===== src/rtl/fp_mul_stream.sv =====
// Streaming valid/ready wrapper around a fixed-latency fp_mul core: credit-gated
// input, valid/tag pipe matching the core latency, and a FWFT result FIFO.
module fp_mul_stream #(
    parameter int unsigned MUL_LATENCY = 5,
    parameter int unsigned DEPTH       = 8,
    parameter int unsigned TAG_W       = 4
) (
    input  logic             clk,
    input  logic             areset_n,
    input  logic             in_valid,
    output logic             in_ready,
    input  logic [31:0]      in_a,
    input  logic [31:0]      in_b,
    input  logic [TAG_W-1:0] in_tag,
    output logic             mul_en,
    output logic [31:0]      mul_a,
    output logic [31:0]      mul_b,
    input  logic [31:0]      mul_q,
    output logic             out_valid,
    input  logic             out_ready,
    output logic [31:0]      out_q,
    output logic [TAG_W-1:0] out_tag,
    output logic             busy
);
    localparam int unsigned PW = (DEPTH > 1) ? $clog2(DEPTH) : 1;
    localparam int unsigned CW = $clog2(DEPTH + 1);
    localparam logic [CW-1:0] DEPTH_C = CW'(DEPTH);

    logic [1:0]             rst_sync;
    logic                   rst_n;
    logic [MUL_LATENCY-1:0] vld;
    logic [TAG_W-1:0]       tag_pipe [MUL_LATENCY];
    logic [31:0]            q_mem    [DEPTH];
    logic [TAG_W-1:0]       t_mem    [DEPTH];
    logic [PW-1:0]          wr_ptr;
    logic [PW-1:0]          rd_ptr;
    logic [CW-1:0]          count;
    logic [CW-1:0]          credits;
    logic                   accept;
    logic                   pop;
    logic                   wr;

    // Reset asserts asynchronously but releases on a clock edge.
    always_ff @(posedge clk or negedge areset_n) begin
        if (!areset_n) rst_sync <= '0;
        else           rst_sync <= {rst_sync[0], 1'b1};
    end
    assign rst_n = rst_sync[1];

    assign mul_en    = areset_n;
    assign mul_a     = in_a;
    assign mul_b     = in_b;
    assign in_ready  = rst_n && (credits < DEPTH_C);
    assign accept    = in_valid && in_ready;
    assign out_valid = (count != '0);
    assign pop       = out_valid && out_ready;
    assign wr        = vld[MUL_LATENCY-1];
    assign busy      = (credits != '0);
    assign out_q     = out_valid ? q_mem[rd_ptr] : '0;
    assign out_tag   = out_valid ? t_mem[rd_ptr] : '0;

    always_ff @(posedge clk or negedge rst_n) begin
        if (!rst_n) begin
            vld <= '0;
            for (int unsigned i = 0; i < MUL_LATENCY; i++) tag_pipe[i] <= '0;
        end else begin
            vld[0]      <= accept;
            tag_pipe[0] <= in_tag;
            for (int unsigned i = 1; i < MUL_LATENCY; i++) begin
                vld[i]      <= vld[i-1];
                tag_pipe[i] <= tag_pipe[i-1];
            end
        end
    end

    // Credits span in-flight plus buffered results, so the FIFO cannot overflow.
    always_ff @(posedge clk or negedge rst_n) begin
        if (!rst_n) begin
            credits <= '0;
        end else begin
            case ({accept, pop})
                2'b10:   credits <= credits + 1'b1;
                2'b01:   credits <= credits - 1'b1;
                default: credits <= credits;
            endcase
        end
    end

    always_ff @(posedge clk or negedge rst_n) begin
        if (!rst_n) begin
            wr_ptr <= '0;
            rd_ptr <= '0;
            count  <= '0;
        end else begin
            assert (!(wr && count == DEPTH_C && !pop));
            if (wr)  wr_ptr <= wr_ptr + 1'b1;
            if (pop) rd_ptr <= rd_ptr + 1'b1;
            case ({wr, pop})
                2'b10:   count <= count + 1'b1;
                2'b01:   count <= count - 1'b1;
                default: count <= count;
            endcase
        end
    end

    always_ff @(posedge clk) begin
        if (wr) begin
            q_mem[wr_ptr] <= mul_q;
            t_mem[wr_ptr] <= tag_pipe[MUL_LATENCY-1];
        end
    end
endmodule

===== config.mk =====
export PLATFORM = asap7
export DESIGN_NAME = fp_mul_stream
export DESIGN_NICKNAME = d
export VERILOG_FILES = /design/src/rtl/fp_mul_stream.sv
export SDC_FILE = /design/constraint.sdc
export NUM_CORES = 1
export LEC_CHECK = 0
export BUFFER_PORTS_ARGS = -buffer_cell BUFx4_ASAP7_75t_R
export CAP_MARGIN = 20
export CELL_PAD_IN_SITES_DETAIL_PLACEMENT = 0
export CELL_PAD_IN_SITES_GLOBAL_PLACEMENT = 1
export CORE_AREA = 1 1 24.8 25
export CORNER = WC
export DETAILED_ROUTE_END_ITERATION = 8
export DIE_AREA = 0 0 25.8 26
export GPL_TIMING_DRIVEN = 0
export PLACE_DENSITY = 0.77
export SLEW_MARGIN = 20
export SYNTH_ARGS = -nofsm -noshare
export SYNTH_HDL_FRONTEND = slang
export SYNTH_SLANG_ARGS = --single-unit
export TNS_END_PERCENT = 5

===== constraint.sdc =====
# times in ps, capacitances in fF
create_clock -name clk -period 530 [get_ports clk]
set_input_delay 53 -clock clk [delete_from_list [all_inputs] [get_ports clk]]
set_output_delay 53 -clock clk [all_outputs]
set_load 1 [all_outputs]

==> flow_summary_export.csv, run 1 <==
group,metric,value,unit
final_layout,nFillCells,2788,
die,initial_core_util,39.70,%
worst_setup_path,arrival,550,ps
clock_tree,cts_tree,"built",
pwr,p_per_area,11420,mW/mm^2
grt,m4_usage,1.973,%
final_layout,layout.cells.most_common_list,"288 x DFFHQNx1, 227 x NOR2x1, 191 x AO21x1, 189 x INVx1, 153 x NAND2x1",
detailed_routing,wirelength,5360,um
yosys,synth_warnings,1,
final_layout,final_util,47.69,%
detailed_routing,drcViolationCount,0,
worst_setup_path,end_kind,"output pin",
final_layout,final_common_cell,"DFFHQNx1",
die,io_pins,208,
detailed_routing,vias_per_cell,7.110,
worst_setup_path,cpMostUsedCell,"BUFx12f",
clock_tree,cts.sink_count,329,
final_layout,multi_input_area,98.63,sq um
timing,rsz0062_at_grt,"yes",
clock_tree,htreeDepth,1,
yosys,synth_seq_cells,329,
clock_tree,ctsLongestPathBuffers,3,
timing,setup_viol,37,
worst_setup_path,cp.required,477,ps
grt,m3_usage,19.55,%
grt,busiest_layer,"M2",
timing,min_period,602.6,ps
pwr,leakagePower,3.760,uW
timing,fin_skew,10.35,ps
detailed_routing,ant_nets,0,
timing,finalWorstSetupSlack,-72.63,ps
outcome,violations,"negative setup slack",
worst_setup_path,cp_max_fo,5,
detailed_routing,wl_per_cell,2.459,um
detailed_routing,drtIter0Drc,282,
placed_design,io_buffers,143,
die,rows,88,
placed_design,pre_cts_slack,13.23,ps
yosys,async_reset_ff_share,12.46,%
clock_tree,cts_root_buf,"BUFx8",
placed_design,hpwlAfterDp,3670,um
worst_setup_path,crit_type,"reg -> out",
yosys,synthFlopType,"DFFHQNx1",
timing,fmax,1659,MHz
yosys,syn_area_per_cell,0.1317,sq um
timing,period_share,113.7,%
final_layout,antenna_cells,0,
worst_setup_path,r2r_cells,8,
pwr,ir_drop,3.739,mV
clock_tree,clk_pin_slew,23,ps
final_layout,fin_nets,2100,
grt,grt_first_pass_wirelength,7892,um
clock_tree,clock_latency,128,ps
timing,maxSlewHeadroom,70.38,%
min_path,hold_class,"in -> reg",
yosys,ys_types,35,
die,die_area,670.8,sq um
yosys,ys_seq_area_share,44.41,%
timing,slew_viol_final,0,
final_layout,seq_area,99.52,sq um
grt,grt_pass1_vias,14218,
grt,use_m2,21.98,%
grt,grt_overflow_total,0,
worst_setup_path,worstPathCellList,"BUFx6f -> BUFx12f -> BUFx12f -> NAND2x1 -> OA211x2 -> OR4x1 -> AND2x4 -> BUFx4",
timing,tightest_slew,94.79,ps
detailed_routing,vias,15499,
clock_tree,cts_made_buffers,20,
timing,finalHoldViolCount,0,
placed_design,place_congestion,0.5687,
worst_setup_path,max_stage_delay,100,ps
die,die_x,25.80,um
die,coreArea,564.5,sq um
worst_setup_path,cp_slowest_cell,"DFFASRHQNx1",
yosys,syn_area,224.1,sq um
grt,track_usage,9.322,%
grt,grt_max_degree,23,
min_path,worst_hold_path.num_cells,3,
detailed_routing,firstDrtPassIters,5,
final_layout,layout-drive-gt1-share,40.42,%
outcome,status,"finished with violations",
final_layout,syn2layout_area_growth,20.13,%
run,maxCapViolCount,0,
yosys,netlist_instances,1702,
worst_setup_path,cp-start-kind,"flop",
die,die_h,26,um
## timing repair
item | CTS | global route
cloned | 11 | 5
endpoints found under the setup margin | 37 | 37
gates resized for setup | 95 | 104
endpoints found under the hold margin | 233 | 43
setup buffers | 3 | 0
hold buffers | 49 | 16
pin swaps | 11 | 75
## power by group
part | internal, uW | switching, uW
Clock | 235 | 199
Combinational | 909 | 582
Sequential | 986 | 161
Total | 2130 | 943
## flip-flops by register name (all words and copies together) (netlist names)
| signal | flops |
|---|---|
| t_mem | 32 |
| vld | 5 |
| credits | 4 |
| tag_pipe | 20 |
| q_mem | 256 |
| wr_ptr | 3 |
| rst_sync | 2 |
| count | 4 |
| rd_ptr | 3 |
## cell families (layout without fill, tap and decap cells)
family	Yosys count	in the layout	synth area share (%)
and+or+nand+nor	542	542	22.45
adders and majority gates	2	2	0.1822
AOI/OAI and AO/OA	442	442	19.88
other	1	42	0.01952
DFF	329	329	44.41
xor gates and xnor gates	11	11	0.7872
buffers and inverters	375	636	12.27
## per-stage QoR
stage / hold WS (ps) / cells / setup TNS, ps / area [sq um] / power, uW
after CTS: 0.05129 / 2159 / -2630 / 263.0 / 2975
final: 2.753 / 2180 / -2309 / 269.2 / 3075
after detailed placement: 52.80 / 2064 / 0 / 246.0 / 2434
after floorplan: 24.75 / 1743 / 0 / 225.9 / 2151
after global routing: 0.1538 / 2180 / -2892 / 269.2 / 3176
after global placement: 52.58 / 2062 / -2.523 / 245.6 / 2424
## area by class of cell
type,count,area share (%)
clock inverters,4,0.09748
well taps,176,1.906
clock buffers,28,2.794
inverters,192,3.179
flip-flops and latches,329,36.97
repair buffers,229,9.342
tie cells,42,0.6824
plain buffers,183,8.394
multi-input cells,997,36.64
## worst paths after layout
path	start	to	slack [ps]
max	rd_ptr[1]	out_q[12]	-73
min	mul_q[4]	q_mem[5][4]	3
min in group asynchronous	areset_n	rst_sync[0]	16
min reg2reg	tag_pipe[4]	tag_pipe[0]	60
max reg2reg	rst_sync[1]	credits[2]	50
max in group asynchronous	rst_sync[1]	rd_ptr[1]	306
## per-layer routing
| metal | part of all wire [%] | vias to the layer above | wire, um |
|---|---|---|---|
| M4 | 7.6 | 165 | 406 |
| M2 | 41 | 8581 | 2185 |
| M3 | 49 | 792 | 2609 |
| M7 | 0 | - | 0 |
| M5 | 3.0 | 0 | 159 |
| M6 | 0 | 0 | 0 |
| M1 | - | 5961 | - |
## cell usage after synthesis (2+ instances only)
master,n,area share [%]
AND3x1,10,0.39
DFFHQNx1,288,37
OR3x1,3,0.12
DFFASRHQNx1,41,6.9
NAND2x1,179,7.0
AND2x2,42,1.6
INVx1,188,3.7
OA21x2,32,1.5
BUFx2,95,3.1
AOI21x1,5,0.26
BUFx4f,12,0.62
BUFx6f,22,1.4
AND4x1,2,0.091
BUFx5,2,0.10
INVx2,2,0.052
NOR2x1,227,8.9
OR4x1,38,1.7
BUFx3,37,1.4
AND2x4,37,2.4
BUFx12f,15,1.8
OA211x2,145,7.5
FAx1,2,0.18
AO21x2,67,3.1
AO21x1,191,7.5
XNOR2x2,10,0.72
## worst max-delay path: cells and delay by family, from the launching register on
| family | cells | cell delay [ps] |
|---|---|---|
| buffers and inverters | 4 | 154 |
| AND/OR/NAND/NOR | 3 | 106 |
| AO/OA/AOI/OAI | 1 | 56 |
| flip-flops | 1 | 100 |
(Power assumes the default switching activity.)
==> run 2: changes to the inputs <==
Settings changed: BUFFER_PORTS_ARGS -buffer_cell BUFx4_ASAP7_75t_R to -buffer_cell BUFx3_ASAP7_75t_R, CORE_AREA 1 1 24.8 25 to 1.5 1.5 25.3 25.5, DIE_AREA 0 0 25.8 26 to 0 0 26.8 27.
==> flow_summary_export.csv, run 2 (same netlist as run 1, synthesis figures left out) <==
group,metric,value,unit
detailed_routing,wirelength,5498,um
grt,grt_max_degree,24,
worst_setup_path,cpMostUsedCell,"BUFx3",
timing,slew_viol_final,0,
timing,period_share,116.5,%
die,rows,88,
pwr,leakagePower,3.566,uW
detailed_routing,vias_per_cell,7.095,
timing,fin_skew,10.14,ps
die,die_x,26.80,um
worst_setup_path,critPathBufInv,4,
worst_setup_path,crit_type,"reg -> out",
clock_tree,htreeDepth,1,
worst_setup_path,arrival,564,ps
worst_setup_path,max_stage_delay,118,ps
detailed_routing,drtIter0Drc,299,
final_layout,final_common_cell,"DFFHQNx1",
placed_design,place_congestion,0.5743,
timing,finalWorstSetupSlack,-87.26,ps
outcome,status,"finished with violations",
detailed_routing,firstDrtPassIters,4,
final_layout,regMostFlops,"q_mem",
timing,hold_slack,4.767,ps
final_layout,seq_area,99.52,sq um
detailed_routing,wl_m4,451,um
min_path,hold_class,"in -> reg",
timing,min_period,617.3,ps
clock_tree,clock_latency,127,ps
pwr,ir_drop,3.768,mV
final_layout,top_regs,"q_mem: 256 flops, t_mem: 32 flops, tag_pipe: 20 flops",
detailed_routing,ant_nets,0,
grt,track_usage,8.856,%
worst_setup_path,cp-start-kind,"flop",
worst_setup_path,critPathTopFamily,"simple AND/OR/NAND/NOR gates",
grt,grt_first_pass_wirelength,8136,um
final_layout,syn2layout_area_growth,16.70,%
detailed_routing,wl_m2,2254,um
clock_tree,ctsLongestPathBuffers,3,
final_layout,nFillCells,2838,
clock_tree,cts.sink_count,329,
timing,fmax,1620,MHz
timing,finalHoldViolCount,0,
detailed_routing,wl_per_cell,2.499,um
die,die_h,27,um
placed_design,io_buffers,143,
final_layout,fin_nets,2116,
die,initial_core_util,39.70,%
pwr,p_per_area,11200,mW/mm^2
die,io_pins,208,
detailed_routing,drcViolationCount,0,
grt,grt_overflow_total,0,
die,coreArea,564.5,sq um
worst_setup_path,cp.required,477,ps
placed_design,placed_cell_area,244.0,sq um
timing,tightest_slew,109.5,ps
final_layout,multi_input_area,97.28,sq um
final_layout,layout-drive-gt1-share,39.72,%
clock_tree,cts_root_buf,"BUFx8",
worst_setup_path,worstPathCellList,"BUFx3 -> INVx4 -> AND2x6 -> BUFx4f -> OA211x2 -> OR4x1 -> AND2x4 -> BUFx3",
clock_tree,clk_pin_slew,24,ps
final_layout,largest_register_ffs,256,
placed_design,hpwlAfterDp,3748,um
timing,rsz0062_at_grt,"yes",
clock_tree,cts_tree,"built",
run,maxCapViolCount,0,
detailed_routing,wl_m3,2578,um
worst_setup_path,cp_slowest_cell,"DFFASRHQNx1",
die,die_area,723.6,sq um
timing,setup_viol,36,
final_layout,fin_area,261.5,sq um
clock_tree,cts_made_buffers,20,
outcome,violations,"negative setup slack",
final_layout,final_util,46.33,%
final_layout,antenna_cells,0,
final_layout,layout.cells.most_common_list,"288 x DFFHQNx1, 227 x NOR2x1, 191 x AO21x1, 188 x INVx1, 188 x BUFx2",
worst_setup_path,end_kind,"output pin",
grt,grt_pass1_vias,14399,
timing,maxSlewHeadroom,65.79,%
worst_setup_path,cp_max_fo,5,
detailed_routing,vias,15608,
-- run 2: through the flow --
stage | TNS [ps] | worst slack [ps] | power, uW | std cells
2_1_floorplan | 0 | 40.49 | 2151 | 1743
3_3_place_gp | -2.358 | -2.358 | 2410 | 2062
3_5_place_dp | 0 | 21.24 | 2420 | 2064
4_1_cts | -3031 | -90.56 | 2935 | 2200
5_1_grt | -3560 | -106.8 | 3026 | 2200
6_report | -2915 | -87.26 | 2929 | 2200
-- run 2: path summary, 6_finish.rpt --
| path | startpoint | to | slack, ps | cells after the start |
|---|---|---|---|---|
| worst min-delay path | mul_q[5] | q_mem[7][5] | 5 | 4 |
| max in group asynchronous | rst_sync[1] | rd_ptr[2] | 307 | 3 |
| min in group asynchronous | areset_n | rst_sync[1] | 25 | 6 |
| worst max register to register | rst_sync[1] | credits[2] | 49 | 8 |
| worst min register to register | tag_pipe[11] | tag_pipe[7] | 63 | 1 |
| worst max-delay path | rd_ptr[0] | out_q[7] | -87 | 8 |
-- run 2: final cells by class --
cell class / instances / area share [%]
flip-flops and latches: 329 / 38.05
multi-input cells: 998 / 37.19
repair buffers: 244 / 7.827
plain buffers: 183 / 7.504
clock buffers: 32 / 3.323
inverters: 192 / 3.278
well taps: 176 / 1.962
tie cells: 42 / 0.7024
clock inverters: 4 / 0.1561
-- run 2: metal layers --
metal	share of wire, %	global-route usage [%]
M5	3.9	2.027
M6	0	0
M7	0	0
M3	47	17.82
M4	8.2	1.829
M2	41	21.32
-- run 2: repair_timing --
item | CTS | global route
gates resized for setup | 23 | 5
endpoints found under the setup margin | 37 | 37
hold endpoints to repair | 263 | 0
hold buffers | 90 | 0
pin swaps | 27 | 6
cloned | 3 | 0
setup buffers | 7 | 0
-- run 2: power by group --
part	switching (uW)	internal [uW]
combinational	543	762
clock	207	274
sequential	155	985
total	905	2020
-- run 2: worst min-delay path, delay by kind of cell --
family / cells / cell delay, ps
AO/OA/AOI/OAI: 1 / 26
buffers and inverters: 2 / 48
AND/OR/NAND/NOR: 1 / 28
==> run 3: changes to the inputs <==
Settings changed: CORE_AREA 1.5 1.5 25.3 25.5 to 1.5 1.5 29 29.2, DIE_AREA 0 0 26.8 27 to 0 0 30.5 30.7, HOLD_SLACK_MARGIN set to 3.0, PLACE_DENSITY 0.77 to 0.62.
==> flow_summary_export.csv, run 3 (same netlist as run 1, synthesis figures left out) <==
group,metric,value,unit
final_layout,antenna_cells,0,
placed_design,placed_cell_area,245.9,sq um
worst_setup_path,cp_max_fo,10,
detailed_routing,wl_per_cell,2.593,um
detailed_routing,vias_per_cell,6.855,
final_layout,seq_area,99.52,sq um
worst_setup_path,crit_type,"reg -> out",
worst_setup_path,cp_slowest_cell,"DFFASRHQNx1",
worst_setup_path,r2r_cells,7,
detailed_routing,wirelength,5981,um
grt,grt_max_degree,42,
outcome,violations,"negative setup slack",
detailed_routing,drcViolationCount,0,
clock_tree,cts_tree,"built",
placed_design,io_buffers,143,
grt,grt_pass1_vias,14460,
timing,tightest_slew,193.7,ps
final_layout,regMostFlops,"q_mem",
final_layout,nFillCells,3588,
pwr,p_per_area,11180,mW/mm^2
placed_design,pre_cts_slack,17.08,ps
clock_tree,ctsLongestPathBuffers,3,
worst_setup_path,cpMostUsedCell,"BUFx3",
grt,grt_overflow_total,0,
run,maxCapViolCount,0,
final_layout,layout-drive-gt1-share,40.61,%
worst_setup_path,cp-start-kind,"flop",
worst_setup_path,critPathBufInv,4,
clock_tree,cts_root_buf,"BUFx8",
timing,period_share,114.8,%
final_layout,layout.cells.most_common_list,"288 x DFFHQNx1, 228 x NOR2x1, 191 x AO21x1, 190 x BUFx2, 188 x INVx1",
die,die_h,30.70,um
worst_setup_path,end_kind,"output pin",
pwr,ir_drop,4.526,mV
timing,rsz0062_at_grt,"yes",
worst_setup_path,path_depth,8,
timing,setup_viol,36,
min_path,hold_class,"in -> reg",
min_path,worst_hold_path.num_cells,4,
placed_design,hpwlAfterDp,4066,um
timing,fin_skew,12.86,ps
timing,finalWorstSetupSlack,-78.65,ps
worst_setup_path,critPathTopFamily,"simple AND/OR/NAND/NOR gates",
placed_design,place_congestion,0.5664,
final_layout,final_common_cell,"DFFHQNx1",
clock_tree,cts_made_buffers,21,
final_layout,largest_register_ffs,256,
die,io_pins,208,
die,rows,102,
worst_setup_path,arrival,556,ps
clock_tree,htreeDepth,1,
pwr,leakagePower,3.667,uW
final_layout,fin_area,268.5,sq um
die,coreArea,757.0,sq um
grt,track_usage,7.447,%
detailed_routing,ant_nets,0,
die,die_area,936.4,sq um
final_layout,multi_input_area,97.50,sq um
outcome,status,"finished with violations",
timing,min_period,608.7,ps
die,initial_core_util,29.61,%
timing,slew_viol_final,0,
detailed_routing,vias,15815,
final_layout,top_regs,"q_mem: 256 flops, t_mem: 32 flops, tag_pipe: 20 flops",
detailed_routing,drtIter0Drc,243,
grt,grt_first_pass_wirelength,8638,um
worst_setup_path,max_stage_delay,102,ps
timing,maxSlewHeadroom,39.48,%
clock_tree,clock_latency,133,ps
worst_setup_path,worstPathCellList,"BUFx3 -> INVx3 -> AND2x6 -> BUFx12f -> OA211x2 -> OR4x1 -> AND2x4 -> BUFx3",
worst_setup_path,cp.required,477,ps
clock_tree,clk_pin_slew,23,ps
detailed_routing,firstDrtPassIters,4,
final_layout,fin_nets,2142,
timing,fmax,1643,MHz
die,die_x,30.50,um
final_layout,syn2layout_area_growth,19.80,%
clock_tree,cts.sink_count,329,
timing,finalHoldViolCount,0,
run 3: metrics by stage:
stage | setup TNS, ps | instances | power (uW) | hold WS, ps | utilization (%)
floorplan | 0 | 1743 | 2151 | 24.75 | -
global placement | -4.284 | 2142 | 2427 | 44.06 | 32.48
detailed placement | 0 | 2142 | 2435 | 44.33 | 32.48
CTS | -2691 | 2302 | 3015 | 3.081 | 35.38
global route | -3274 | 2307 | 3109 | 3.050 | 35.47
finish | -2596 | 2307 | 3002 | 5.379 | 35.47
run 3: tightest hold or removal path: cells and delay by family:
kind / cells / cell delay, ps
buffers and inverters: 2 / 50
and+or+nand+nor: 1 / 29
AOI/OAI and AO/OA: 1 / 26
run 3: layout make-up:
type / instances / area share, %
buffer: 182 / 8.276
clock buffer: 32 / 3.003
clock inverter: 6 / 0.2172
inverter: 192 / 3.199
multi-input combinational: 998 / 36.31
sequential: 329 / 37.07
tap: 256 / 2.780
tie: 42 / 0.6843
timing repair buffer: 270 / 8.456
run 3: repair_timing:
action / CTS / global route
gates cloned: 6 / 0
setup buffers: 19 / 0
gates resized for setup: 98 / 6
hold buffers: 98 / 5
hold endpoints to repair: 263 / 5
pin swaps: 19 / 6
endpoints found under the setup margin: 37 / 38
run 3: layer usage:
layer / routed length [um] / GRT usage [%] / part of all wire [%]
M3: 2805 / 14.99 / 47
M7: 0 / 0 / 0
M2: 2512 / 17.87 / 42
M5: 238 / 1.716 / 4.0
M4: 425 / 1.598 / 7.1
M6: 0 / 0 / 0
run 3: where the power goes:
part,internal [uW],switching (uW)
sequential,985,155
clock,252,213
combinational,824,569
total,2060,937
run 3: worst paths after layout:
path	to	from	slack, ps
max in group asynchronous	rd_ptr[1]	rst_sync[1]	353
min in group asynchronous	rst_sync[0]	areset_n	22
min reg2reg	tag_pipe[3]	tag_pipe[7]	61
max	out_q[17]	rd_ptr[0]	-79
min	q_mem[7][1]	mul_q[1]	5
max reg2reg	credits[2]	rst_sync[1]	41
